`src/rtl/pwm_multi.sv`:
```
// Multi-channel PWM with a shared period counter.
// Edge- or center-aligned counting is selectable at run time, and each
// channel's duty is double-buffered. New duties and a new mode take effect
// only at a period boundary, so every period completes without glitches.
// The counter advances only on cycles where ena and step are both high.
module pwm_multi #(
  parameter int N        = 8,
  parameter int CHANNELS = 4,
  localparam int CW      = (CHANNELS > 1) ? $clog2(CHANNELS) : 1
) (
  input  logic                clk,
  input  logic                rst,
  input  logic                ena,
  input  logic                step,
  input  logic                mode,
  input  logic                wr_en,
  input  logic [CW-1:0]       wr_chan,
  input  logic [N-1:0]        wr_duty,
  output logic [CHANNELS-1:0] out,
  output logic                period_start
);

  localparam logic [N-1:0] ONE_CNT  = {{(N-1){1'b0}}, 1'b1};
  localparam logic [N-1:0] MAX_CNT  = {N{1'b1}};
  localparam logic [N-1:0] TOP_CNT  = MAX_CNT - ONE_CNT;
  localparam logic [CW:0]  CHAN_LIM = (CW+1)'(CHANNELS);

  logic [N-1:0]        cnt_r;
  logic                dir_r;          // 0 = counting up, 1 = counting down
  logic                mode_act_r;     // mode applied to the running period
  logic                ena_q_r;        // ena from the previous cycle, for rise detection
  logic [N-1:0]        pending_r [CHANNELS];
  logic [N-1:0]        active_r  [CHANNELS];
  logic [CHANNELS-1:0] out_r;
  logic                period_start_r;

  logic                wr_hit_s;
  logic                advance_s;
  logic                boundary_s;
  logic [N-1:0]        pending_nxt_s [CHANNELS];
  logic [CHANNELS-1:0] out_nxt_s;

  // Decode the write, the advance and the period boundary (the advance that returns cnt to 0).
  always_comb begin
    wr_hit_s   = wr_en & ({1'b0, wr_chan} < CHAN_LIM);
    advance_s  = ena & step;
    boundary_s = advance_s & (mode_act_r ? (dir_r & (cnt_r == ONE_CNT))
                                         : (cnt_r == TOP_CNT));
  end

  // Next pending duties, with the same-cycle write folded in so a boundary load sees it.
  always_comb begin
    for (int i = 0; i < CHANNELS; i++) begin
      pending_nxt_s[i] = (wr_hit_s && (wr_chan == CW'(i))) ? wr_duty : pending_r[i];
    end
  end

  // Compare the current count against each active duty.
  always_comb begin
    for (int i = 0; i < CHANNELS; i++) begin
      out_nxt_s[i] = ena & (cnt_r < active_r[i]);
    end
  end

  // Shared period counter, count direction and latched mode.
  always_ff @(posedge clk) begin
    if (rst) begin
      cnt_r      <= {N{1'b0}};
      dir_r      <= 1'b0;
      mode_act_r <= 1'b0;
    end else if (!ena) begin
      cnt_r      <= {N{1'b0}};
      dir_r      <= 1'b0;
      mode_act_r <= mode;
    end else if (boundary_s) begin
      cnt_r      <= {N{1'b0}};
      dir_r      <= 1'b0;
      mode_act_r <= mode;
    end else if (advance_s) begin
      if (mode_act_r && !dir_r && (cnt_r == TOP_CNT)) begin
        // Turn around at the top: the peak value is shown only once.
        cnt_r <= cnt_r - ONE_CNT;
        dir_r <= 1'b1;
      end else if (dir_r) begin
        cnt_r <= cnt_r - ONE_CNT;
        dir_r <= 1'b1;
      end else begin
        cnt_r <= cnt_r + ONE_CNT;
        dir_r <= 1'b0;
      end
    end else begin
      cnt_r      <= cnt_r;
      dir_r      <= dir_r;
      mode_act_r <= mode_act_r;
    end
  end

  // Double-buffered duties: writes land in pending; active copies pending at boundaries or while disabled.
  always_ff @(posedge clk) begin
    if (rst) begin
      for (int i = 0; i < CHANNELS; i++) begin
        pending_r[i] <= {N{1'b0}};
        active_r[i]  <= {N{1'b0}};
      end
    end else begin
      for (int i = 0; i < CHANNELS; i++) begin
        pending_r[i] <= pending_nxt_s[i];
        if (!ena || boundary_s) begin
          active_r[i] <= pending_nxt_s[i];
        end else begin
          active_r[i] <= active_r[i];
        end
      end
    end
  end

  // Registered PWM outputs, plus the period-start pulse on a boundary or on the rise of ena.
  always_ff @(posedge clk) begin
    if (rst) begin
      out_r          <= {CHANNELS{1'b0}};
      period_start_r <= 1'b0;
      ena_q_r        <= 1'b0;
    end else begin
      out_r          <= out_nxt_s;
      period_start_r <= ena & (boundary_s | ~ena_q_r);
      ena_q_r        <= ena;
    end
  end

  assign out          = out_r;
  assign period_start = period_start_r;

endmodule
```
`config.mk`:
```
export PLATFORM = ihp-sg13g2
export DESIGN_NAME = pwm_multi
export DESIGN_NICKNAME = d
export VERILOG_FILES = /design/src/rtl/pwm_multi.sv
export SDC_FILE = /design/constraint.sdc
export NUM_CORES = 1
export LEC_CHECK = 0
export ABC_AREA = 1
export CAP_MARGIN = 20
export CORE_MARGIN = 20
export CORE_UTILIZATION = 40
export DETAILED_ROUTE_END_ITERATION = 16
export DONT_BUFFER_PORTS = 1
export SLEW_MARGIN = 0
export SYNTH_ARGS = -nofsm -noshare
export SYNTH_HDL_FRONTEND = slang
export SYNTH_SLANG_ARGS = --single-unit
```
`constraint.sdc`:
```
create_clock -name clk -period 1.3 [get_ports clk]
set_input_delay 0.195 -clock clk [delete_from_list [all_inputs] [get_ports clk]]
set_output_delay 0.195 -clock clk [all_outputs]
set_load 0.01 [all_outputs]
```
==> impl_metrics.csv, run 1 <==
group,metric,value,unit
finish,final_core_util,48.4,%
clock_tree,clk_pin_slew,0.03,ns
critical_path,critPathCapture,"active_r[0][6]",
synthesis,netlist_area,7260,µm²
synthesis,syn_avg_cell_area,15.7,µm²
synthesis,synth_top_area_share,54.0,%
global_routing,first_global_vias,3168,
finish,diodes,0,
routing,routedWlPerCell,20.8,µm
synthesis,syn_inst,463,
global_routing,grt_overflow,0,
clock_tree,cts_sinks,80,
placement,dpl_cell_area,7810,µm²
pwr,vdd_drop_max,11.7,mV
die,start_util,42.1,%
critical_path,crit_type,"flop to flop",
clock_tree,cts_buffer_depth,2,
timing,rsz0062_at_grt,"false",
clock_tree,cts-buffers-inserted,17,
status,violations,"max-fanout violations",
critical_path,critPathCaptureType,"flop",
critical_path,rrSetupSlack,0.09,ns
placement,place_inst,562,
routing,drt_first_pass_iters,4,
timing,hold_ws,0.0106,ns
routing,wl,12200,µm
die,core,17300,µm²
placement,place_congestion,0.455,
die,num_io_pins,21,
timing,hold_viol,0,
routing,drc,0,
timing,finalMaxSlewViolations,0,
critical_path,r2r-end,"active_r[0][6]",
timing,period_needed,1.21,ns
critical_path,required,1.50,ns
routing,dr.first_iter.drc_count,158,
status,run_status,"complete, but fails checks",
timing,worst_clock_skew,0.00680,ns
synthesis,ys_seq_area_share,54.0,%
clock_tree,cts_tree,"built",
global_routing,antenna_found_initial,0,
synthesis,ys_seq_elements,80,
clock_tree,root_buffer,"buf_4",
timing,drv_fanout,1,
finish,instances_no_fill,588,
clock_tree,clkLatencyLatePin,0.33,ns
finish,drive_gt1_share,8.67,%
routing,ant_nets,0,
synthesis,ys.flop_type,"dfrbpq_1",
critical_path,startpoint,"cnt_r[3]",
critical_path,worst_setup_path_start_kind,"flop",
timing,timing.fmax,826,MHz
synthesis,yosysTopAreaCell,"dfrbpq_1",
timing,fin_crit_sh,93.1,%
global_routing,grt_max_degree,17,
routing,vias_per_cell,5.36,
critical_path,r2r_cells,11,
critical_path,cp.arrival,1.42,ns
placement,hpwl,9670,µm
clock_tree,htreeDepth,4,
placement,place.port_buffers,0,
pwr,power_density,642,nW/µm²
timing,setup_viol,0,
hold_path,hold_depth,2,
synthesis,synth_cell_types,22,
run,maxCapViolCount,0,
die,dieArea,30500,µm²
finish,fin_area,8370,µm²
global_routing,grt_pass1_wl,19700,µm
global_routing,grt_use_total,5.67,%
pwr,leakage,589,nW
pwr,p_total,5.37,mW
die,row_count,34,
routing,route.vias.total,3154,
timing,tightest_slew,0.238,ns
die,die_height,175,µm
hold_path,holdCritPathClass,"input port to flop",
critical_path,crit_path_max_fanout,8,
critical_path,rr_startpoint,"cnt_r[3]",
die,die_w,175,µm
timing,max-slew-margin-rel,90.5,%
synthesis,synth_area_leaders,"dfrbpq_1 (54%), o21ai_1 (10%), nand2_1 (6.6%)",
die,well_tap_count,0,
synthesis,ys_warn_count,1,
finish,layout.nets,606,
finish,areaGrowthSynthToFinish,15.2,%
==> final cells by class <==
cell class,instances,area (µm²)
sequential,80,3920
inverter,75,410
clock buffer,17,392
timing repair buffer,50,528
fill,1034,8910
tie,80,581
multi-input combinational,286,2530
==> cells in the final DEF, fill, tap and decap left out <==
master,instances
buf_4,3
xnor2_1,5
buf_2,3
inv_1,74
a22oi_1,15
nand2_1,66
nand4_1,1
nand3_1,11
nor3_1,2
inv_2,1
tiehi,80
nor2b_1,5
buf_8,21
nor2_1,25
dfrbpq_2,3
nand2b_1,5
o21ai_1,81
dlygate4sd3_1,7
dfrbpq_1,77
nand2_2,15
nor3_2,2
nor2_2,3
buf_1,33
a21oi_1,50
==> power breakdown <==
part	internal, mW	switching (mW)
clock	0.927	0.620
combinational	0.111	0.202
sequential	3.48	0.0357
total	4.52	0.857
==> worst max-delay path: stages (launching register included) <==
cell,delay [ns]
dfrbpq_1,0.24
nand2_2,0.10
nor2_2,0.08
nand3_1,0.09
nand2_1,0.06
nand2_2,0.08
nand2_2,0.08
buf_8,0.10
buf_8,0.07
buf_4,0.10
nand2_1,0.05
o21ai_1,0.05
==> how the worst min path moves through the flow <==
stage                            endpoint  slack (ns)        from
after floorplan              period_start        0.25         rst
after global placement       period_start        0.26         rst
after detailed placement     period_start        0.26         rst
after CTS                 pending_r[3][4]       0.003  wr_duty[4]
after global routing      pending_r[3][4]       0.004  wr_duty[4]
final                     pending_r[3][4]        0.01  wr_duty[4]
==> Yosys cell counts, types with 3 or more instances <==
cell type and count:
inv_1 74, a22oi_1 15, xnor2_1 5, buf_2 5, nor2b_1 5, a21oi_1 50
o21ai_1 81, nand2_1 66, nand3_1 11, nor2_1 25, nor2_2 3, dfrbpq_1 80
buf_1 3, nand2b_1 5, nand2_2 15, buf_8 12
==> stage by stage <==
step                      setup TNS [ns]  worst slack [ns]
after floorplan                        0             0.270
after global placement                 0             0.112
after detailed placement          -0.236           -0.0786
after CTS                              0            0.0150
after global routing                   0           0.00603
final                                  0            0.0892
==> sequential cells by signal, summed over array words and instances, names as in the netlist <==
register and count:
active_r 32, cnt_r 8, dir_r 1, ena_q_r 1, mode_act_r 1, out 4, pending_r 32, period_start 1
==> kinds of logic (layout without fill, tap and decap cells) <==
kind of cell	after synthesis	count (layout)	share of synthesized area (%)
buffers and inverters	96	142	11.1
AO/OA/AOI/OAI	146	146	18.6
other	1	80	0.0999
AND/OR/NAND/NOR	135	135	15.3
XOR/XNOR	5	5	0.999
flip-flops	80	80	54.0
==> timing repair <==
| action | CTS | global route |
|---|---|---|
| setup endpoints to repair | 5 | 7 |
| endpoints found under the hold margin | 6 | 0 |
| resized for setup | 3 | 7 |
| hold buffers | 7 | 0 |
| setup buffers | 0 | 2 |
==> per-layer routing <==
metal | wire length [µm] | vias to the layer above | global-route usage, %
Metal2 | 6910 | 1361 | 14.4
Metal1 | - | 1739 | -
Metal3 | 5150 | 52 | 8.92
Metal5 | 2 | - | 0
Metal4 | 166 | 2 | 0
No activity file was read; power rests on OpenSTA's default activity.
==> run 2, diff against run 1 <==
- CTS_BUF_LIST: default -> sg13g2_buf_2
==> impl_metrics.csv, run 2 (synthesis gave the netlist of run 1 again) <==
group,metric,value,unit
status,run_status,"complete, but fails checks",
status,violations,"max-fanout violations",
critical_path,worst_setup_path_start_kind,"flop",
timing,worst_clock_skew,0.0180,ns
timing,tightest_slew,0.237,ns
clock_tree,htreeDepth,4,
clock_tree,cts_tree,"built",
timing,drv_fanout,1,
timing,hold_ws,0.0365,ns
clock_tree,cts-buffers-inserted,17,
die,well_tap_count,0,
clock_tree,clk_pin_slew,0.08,ns
clock_tree,clkLatencyLatePin,0.34,ns
routing,dr.first_iter.drc_count,197,
routing,vias_per_cell,5.35,
finish,final_cell_mix,"o21ai_1 (81), tiehi (80), dfrbpq_1 (76)",
finish,layout_commonest_cell,"o21ai_1",
global_routing,grt_use_total,5.63,%
critical_path,required,1.50,ns
timing,hold_viol,0,
finish,nFillCells,1048,
routing,route.vias.total,3193,
placement,place_congestion,0.455,
critical_path,crit_path_max_fanout,8,
timing,timing.fmax,822,MHz
critical_path,crit_top_cell,"nand2_2",
hold_path,holdCritPathClass,"input port to flop",
clock_tree,cts_buffer_depth,2,
critical_path,cp.arrival,1.42,ns
pwr,p_total,4.58,mW
timing,rsz0062_at_grt,"false",
finish,areaGrowthSynthToFinish,13.9,%
timing,fin_crit_sh,93.6,%
critical_path,critPathCaptureType,"flop",
timing,finalSetupTns,0,ns
pwr,leakage,588,nW
placement,hpwl,9670,µm
global_routing,grt_overflow,0,
routing,drc,0,
die,row_count,34,
global_routing,antenna_found_initial,0,
critical_path,path_cells,"nand2_2 -> nor2_2 -> nand3_1 -> nand2_1 -> nand2_2 -> nand2_2 -> buf_8 -> buf_8 -> buf_4 -> nand2_1 -> o21ai_1",
run,maxCapViolCount,0,
die,die_w,175,µm
finish,diodes,0,
clock_tree,cts_sinks,80,
placement,place_inst,562,
pwr,vdd_drop_max,7.15,mV
timing,max-slew-margin-rel,90.5,%
timing,finalMaxSlewViolations,0,
finish,top_regs,"active_r x32, pending_r x32, cnt_r x8",
routing,ant_nets,0,
die,dieArea,30500,µm²
critical_path,crit_buf_inv,3,
critical_path,crit_type,"flop to flop",
finish,layout.nets,615,
die,die_height,175,µm
global_routing,first_global_vias,3147,
routing,wl,12300,µm
clock_tree,root_buffer,"buf_2",
critical_path,critPathSlowestCell,"dfrbpq_2",
critical_path,critical-path-top-delay-family,"simple AND/OR/NAND/NOR gates",
global_routing,grt_max_degree,17,
finish,drive_gt1_share,9.05,%
timing,period_needed,1.22,ns
global_routing,grt_pass1_wl,19500,µm
die,num_io_pins,21,
placement,place.port_buffers,0,
critical_path,critical-path-max-stage-delay,0.23,ns
die,start_util,42.1,%
pwr,power_density,553,nW/µm²
routing,routedWlPerCell,20.7,µm
timing,setup_viol,0,
die,core,17300,µm²
routing,drt_first_pass_iters,4,
finish,instances_no_fill,597,
run 2: cell types whose count changed in the layout (fill, tap and decap cells not counted), sizes merged:
cell,previous run,this run
dlygate4sd3,7,16
run 2: final cells by class:
type                    instances  area (µm²)  area share, %
tie cells                      80         581           7.01
inverters                      75         412           4.98
clock buffers                  17         154           1.86
flip-flops and latches         80        3930           47.4
multi-input cells             286        2530           30.6
repair buffers                 59         671           8.11
run 2: power breakdown:
| group | internal, mW | total, mW | switching [mW] |
|---|---|---|---|
| clock network | 0.254 | 0.762 | 0.507 |
| registers | 3.45 | 3.49 | 0.0363 |
| logic | 0.124 | 0.330 | 0.205 |
run 2: per-layer routing:
metal / wire length (µm) / up-vias / share of wire, % / track usage (%)
Metal1: - / 1750 / - / -
Metal2: 6990 / 1395 / 57 / 14.3
Metal3: 5170 / 48 / 42 / 8.84
Metal4: 186 / 0 / 1.5 / 0
Metal5: 0 / - / 0 / 0
run 2: repair_timing:
item / in CTS / in global routing
setup buffers: 0 / 2
endpoints found under the setup margin: 5 / 11
hold endpoints to repair: 7 / 14
resized for setup: 5 / 7
hold buffers: 7 / 9
run 2: path summary, 6_finish.rpt:
path	from	endpoint	slack, ns	cells after the start
setup / recovery	cnt_r[3]	active_r[0][6]	0.08	11
hold / removal	wr_duty[0]	pending_r[2][0]	0.04	2
setup reg to reg	cnt_r[3]	active_r[0][6]	0.08	11
hold reg to reg	pending_r[0][2]	pending_r[0][2]	0.31	2
run 2: worst register-to-register path: stages, from the launching register on:
cell      delay, ns
dfrbpq_2       0.23
nand2_2        0.08
nor2_2         0.08
nand3_1        0.09
nand2_1        0.06
nand2_2        0.08
nand2_2        0.08
buf_8          0.10
buf_8          0.07
buf_4          0.10
nand2_1        0.05
o21ai_1        0.05
run 2: stage by stage:
step,setup slack (ns),util [%],cell area [µm²]
CTS,0.0225,46.8,8090
floorplan,0.270,-,7840
global route,0.00818,47.9,8280
detailed placement,-0.0786,45.2,7810
global placement,0.112,45.2,7800
finish,0.0832,47.9,8280
==> run 3, diff against run 2 <==
- CORE_MARGIN: 20 -> 35
==> impl_metrics.csv, run 3 (synthesis gave the netlist of run 1 again) <==
group,metric,value,unit
timing,period_needed,1.18,ns
routing,route.vias.total,3246,
die,core,17300,µm²
critical_path,crit_path_max_fanout,7,
global_routing,grt_use_total,4.22,%
clock_tree,cts_tree,"built",
timing,worst_clock_skew,0.0103,ns
timing,max-slew-margin-rel,88.6,%
global_routing,first_global_vias,3301,
pwr,seq_power_share,76.1,%
die,start_util,42.1,%
hold_path,hold_depth,2,
finish,layout_commonest_cell,"o21ai_1",
status,violations,"max-fanout violations",
critical_path,crit_type,"flop to flop",
routing,wl,13100,µm
critical_path,r2r_cells,7,
routing,ant_nets,0,
finish,top_regs,"active_r x32, pending_r x32, cnt_r x8",
placement,hpwl,10300,µm
critical_path,r2r-end,"period_start",
global_routing,grt_pass1_wl,20500,µm
run,maxCapViolCount,0,
status,run_status,"complete, but fails checks",
timing,drv_fanout,1,
routing,wl_metal2,7390,µm
critical_path,critical-path-max-stage-delay,0.37,ns
timing,fin_crit_sh,91.0,%
timing,timing.fmax,845,MHz
critical_path,critPathCaptureType,"flop",
clock_tree,cts_sinks,80,
clock_tree,clk_pin_slew,0.07,ns
timing,setup_viol,0,
global_routing,antenna_found_initial,0,
placement,place_congestion,0.456,
finish,diodes,0,
critical_path,worst_setup_path_start_kind,"flop",
finish,areaGrowthSynthToFinish,12.9,%
die,num_io_pins,21,
routing,routedWlPerCell,22.2,µm
finish,multi_input_area,2540,µm²
placement,place.port_buffers,0,
pwr,combPwrFrac,7.0,%
routing,vias_per_cell,5.49,
clock_tree,cts-buffers-inserted,17,
critical_path,cp.arrival,1.41,ns
timing,finalMaxSlewViolations,0,
timing,rsz0062_at_grt,"false",
hold_path,min_to,"pending_r[3][5]",
die,row_count,34,
critical_path,rr_startpoint,"cnt_r[1]",
finish,drive_gt1_share,9.98,%
routing,dr.first_iter.drc_count,221,
routing,drc,0,
pwr,swShare,16.6,%
pwr,p_sw,762,µW
global_routing,grt_overflow,0,
finish,seqCellArea,3930,µm²
pwr,power_density,559,nW/µm²
pwr,pwr-share-clk,16.9,%
hold_path,holdCritPathClass,"input port to flop",
pwr,leakage,596,nW
finish,final_cell_mix,"o21ai_1 (81), tiehi (80), dfrbpq_1 (74)",
clock_tree,clkLatencyLatePin,0.33,ns
critical_path,critPathSlowestCell,"dlygate4sd3_1",
hold_path,min_from,"wr_duty[5]",
die,die_height,205,µm
finish,fin_area,8200,µm²
finish,nFillCells,1044,
finish,layout.nets,609,
timing,hold_viol,0,
die,dieArea,41900,µm²
critical_path,path_cells,"nand2_1 -> nor2_1 -> nand3_1 -> nand2_1 -> nand2_2 -> a21oi_1 -> dlygate4sd3_1",
die,well_tap_count,0,
placement,dpl_cell_area,7800,µm²
die,die_w,205,µm
routing,drt_first_pass_iters,4,
clock_tree,post-cts-setup-buffers,0,
critical_path,rrSetupSlack,0.12,ns
clock_tree,root_buffer,"buf_2",
global_routing,grt_max_degree,17,
pwr,intPower,3.82,mW
clock_tree,htreeDepth,4,
timing,tightest_slew,0.287,ns
pwr,vdd_drop_max,4.86,mV
timing,finalSetupTns,0,ns
critical_path,crit_top_cell,"nand2_1",
routing,wl_metal3,5440,µm
critical_path,required,1.52,ns
routing,metal4_length,287,µm
clock_tree,cts_buffer_depth,2,
## run 3: power groups by stage
stage               clock (mW)  sequential (mW)  combinational, mW
floorplan                    0             3.54              0.228
global placement             0             3.55              0.280
detailed placement           0             3.55              0.287
CTS                      0.802             3.49              0.297
global route             0.876             3.49              0.367
finish                   0.775             3.49              0.321
## run 3: stage by stage
step	utilization (%)	hold slack [ns]	total power, mW	std cells	setup slack, ns
floorplan	-	0.248	3.77	542	0.270
global placement	45.2	0.257	3.83	561	0.132
detailed placement	45.2	0.256	3.84	561	0.0917
CTS	46.4	0.00151	4.59	582	0.0681
global route	47.5	0.00213	4.73	591	0.0110
finish	47.5	0.0247	4.59	591	0.117
## run 3: area by class of cell
cell class	count	share of cell area [%]
multi-input cells	286	31.0
inverters	75	5.04
tie cells	80	7.08
repair buffers	53	7.10
flip-flops and latches	80	47.9
clock buffers	17	1.88
## run 3: critical path, delay by kind of cell (launching register included)
kind                   cells  cell delay, ns
flip-flops                 1            0.25
AO/OA/AOI/OAI              1            0.08
buffers and inverters      1            0.37
AND/OR/NAND/NOR            5            0.38
## run 3: how the worst max path moves through the flow
| stage | start | end | cells after the start |
|---|---|---|---|
| final | cnt_r[1] | period_start | 7 |
| after global routing | cnt_r[7] | active_r[1][5] | 10 |
| after CTS | cnt_r[2] | cnt_r[5] | 7 |
| after detailed placement | cnt_r[2] | cnt_r[5] | 7 |
| after global placement | cnt_r[1] | active_r[2][1] | 10 |
| after floorplan | cnt_r[0] | active_r[2][1] | 12 |
## run 3: routing by layer
layer   track usage, %  part of all wire (%)  up-vias
Metal5               0                     0        -
Metal3            6.60                    41       69
Metal4               0                   2.2        0
Metal2            10.7                    56     1439
Metal1               -                     -     1738
## run 3: repair_timing
item                                    in CTS  in global routing
resized for setup                            0                 13
hold buffers                                 4                  9
endpoints found under the setup margin       0                 22
hold endpoints to repair                     3                 18
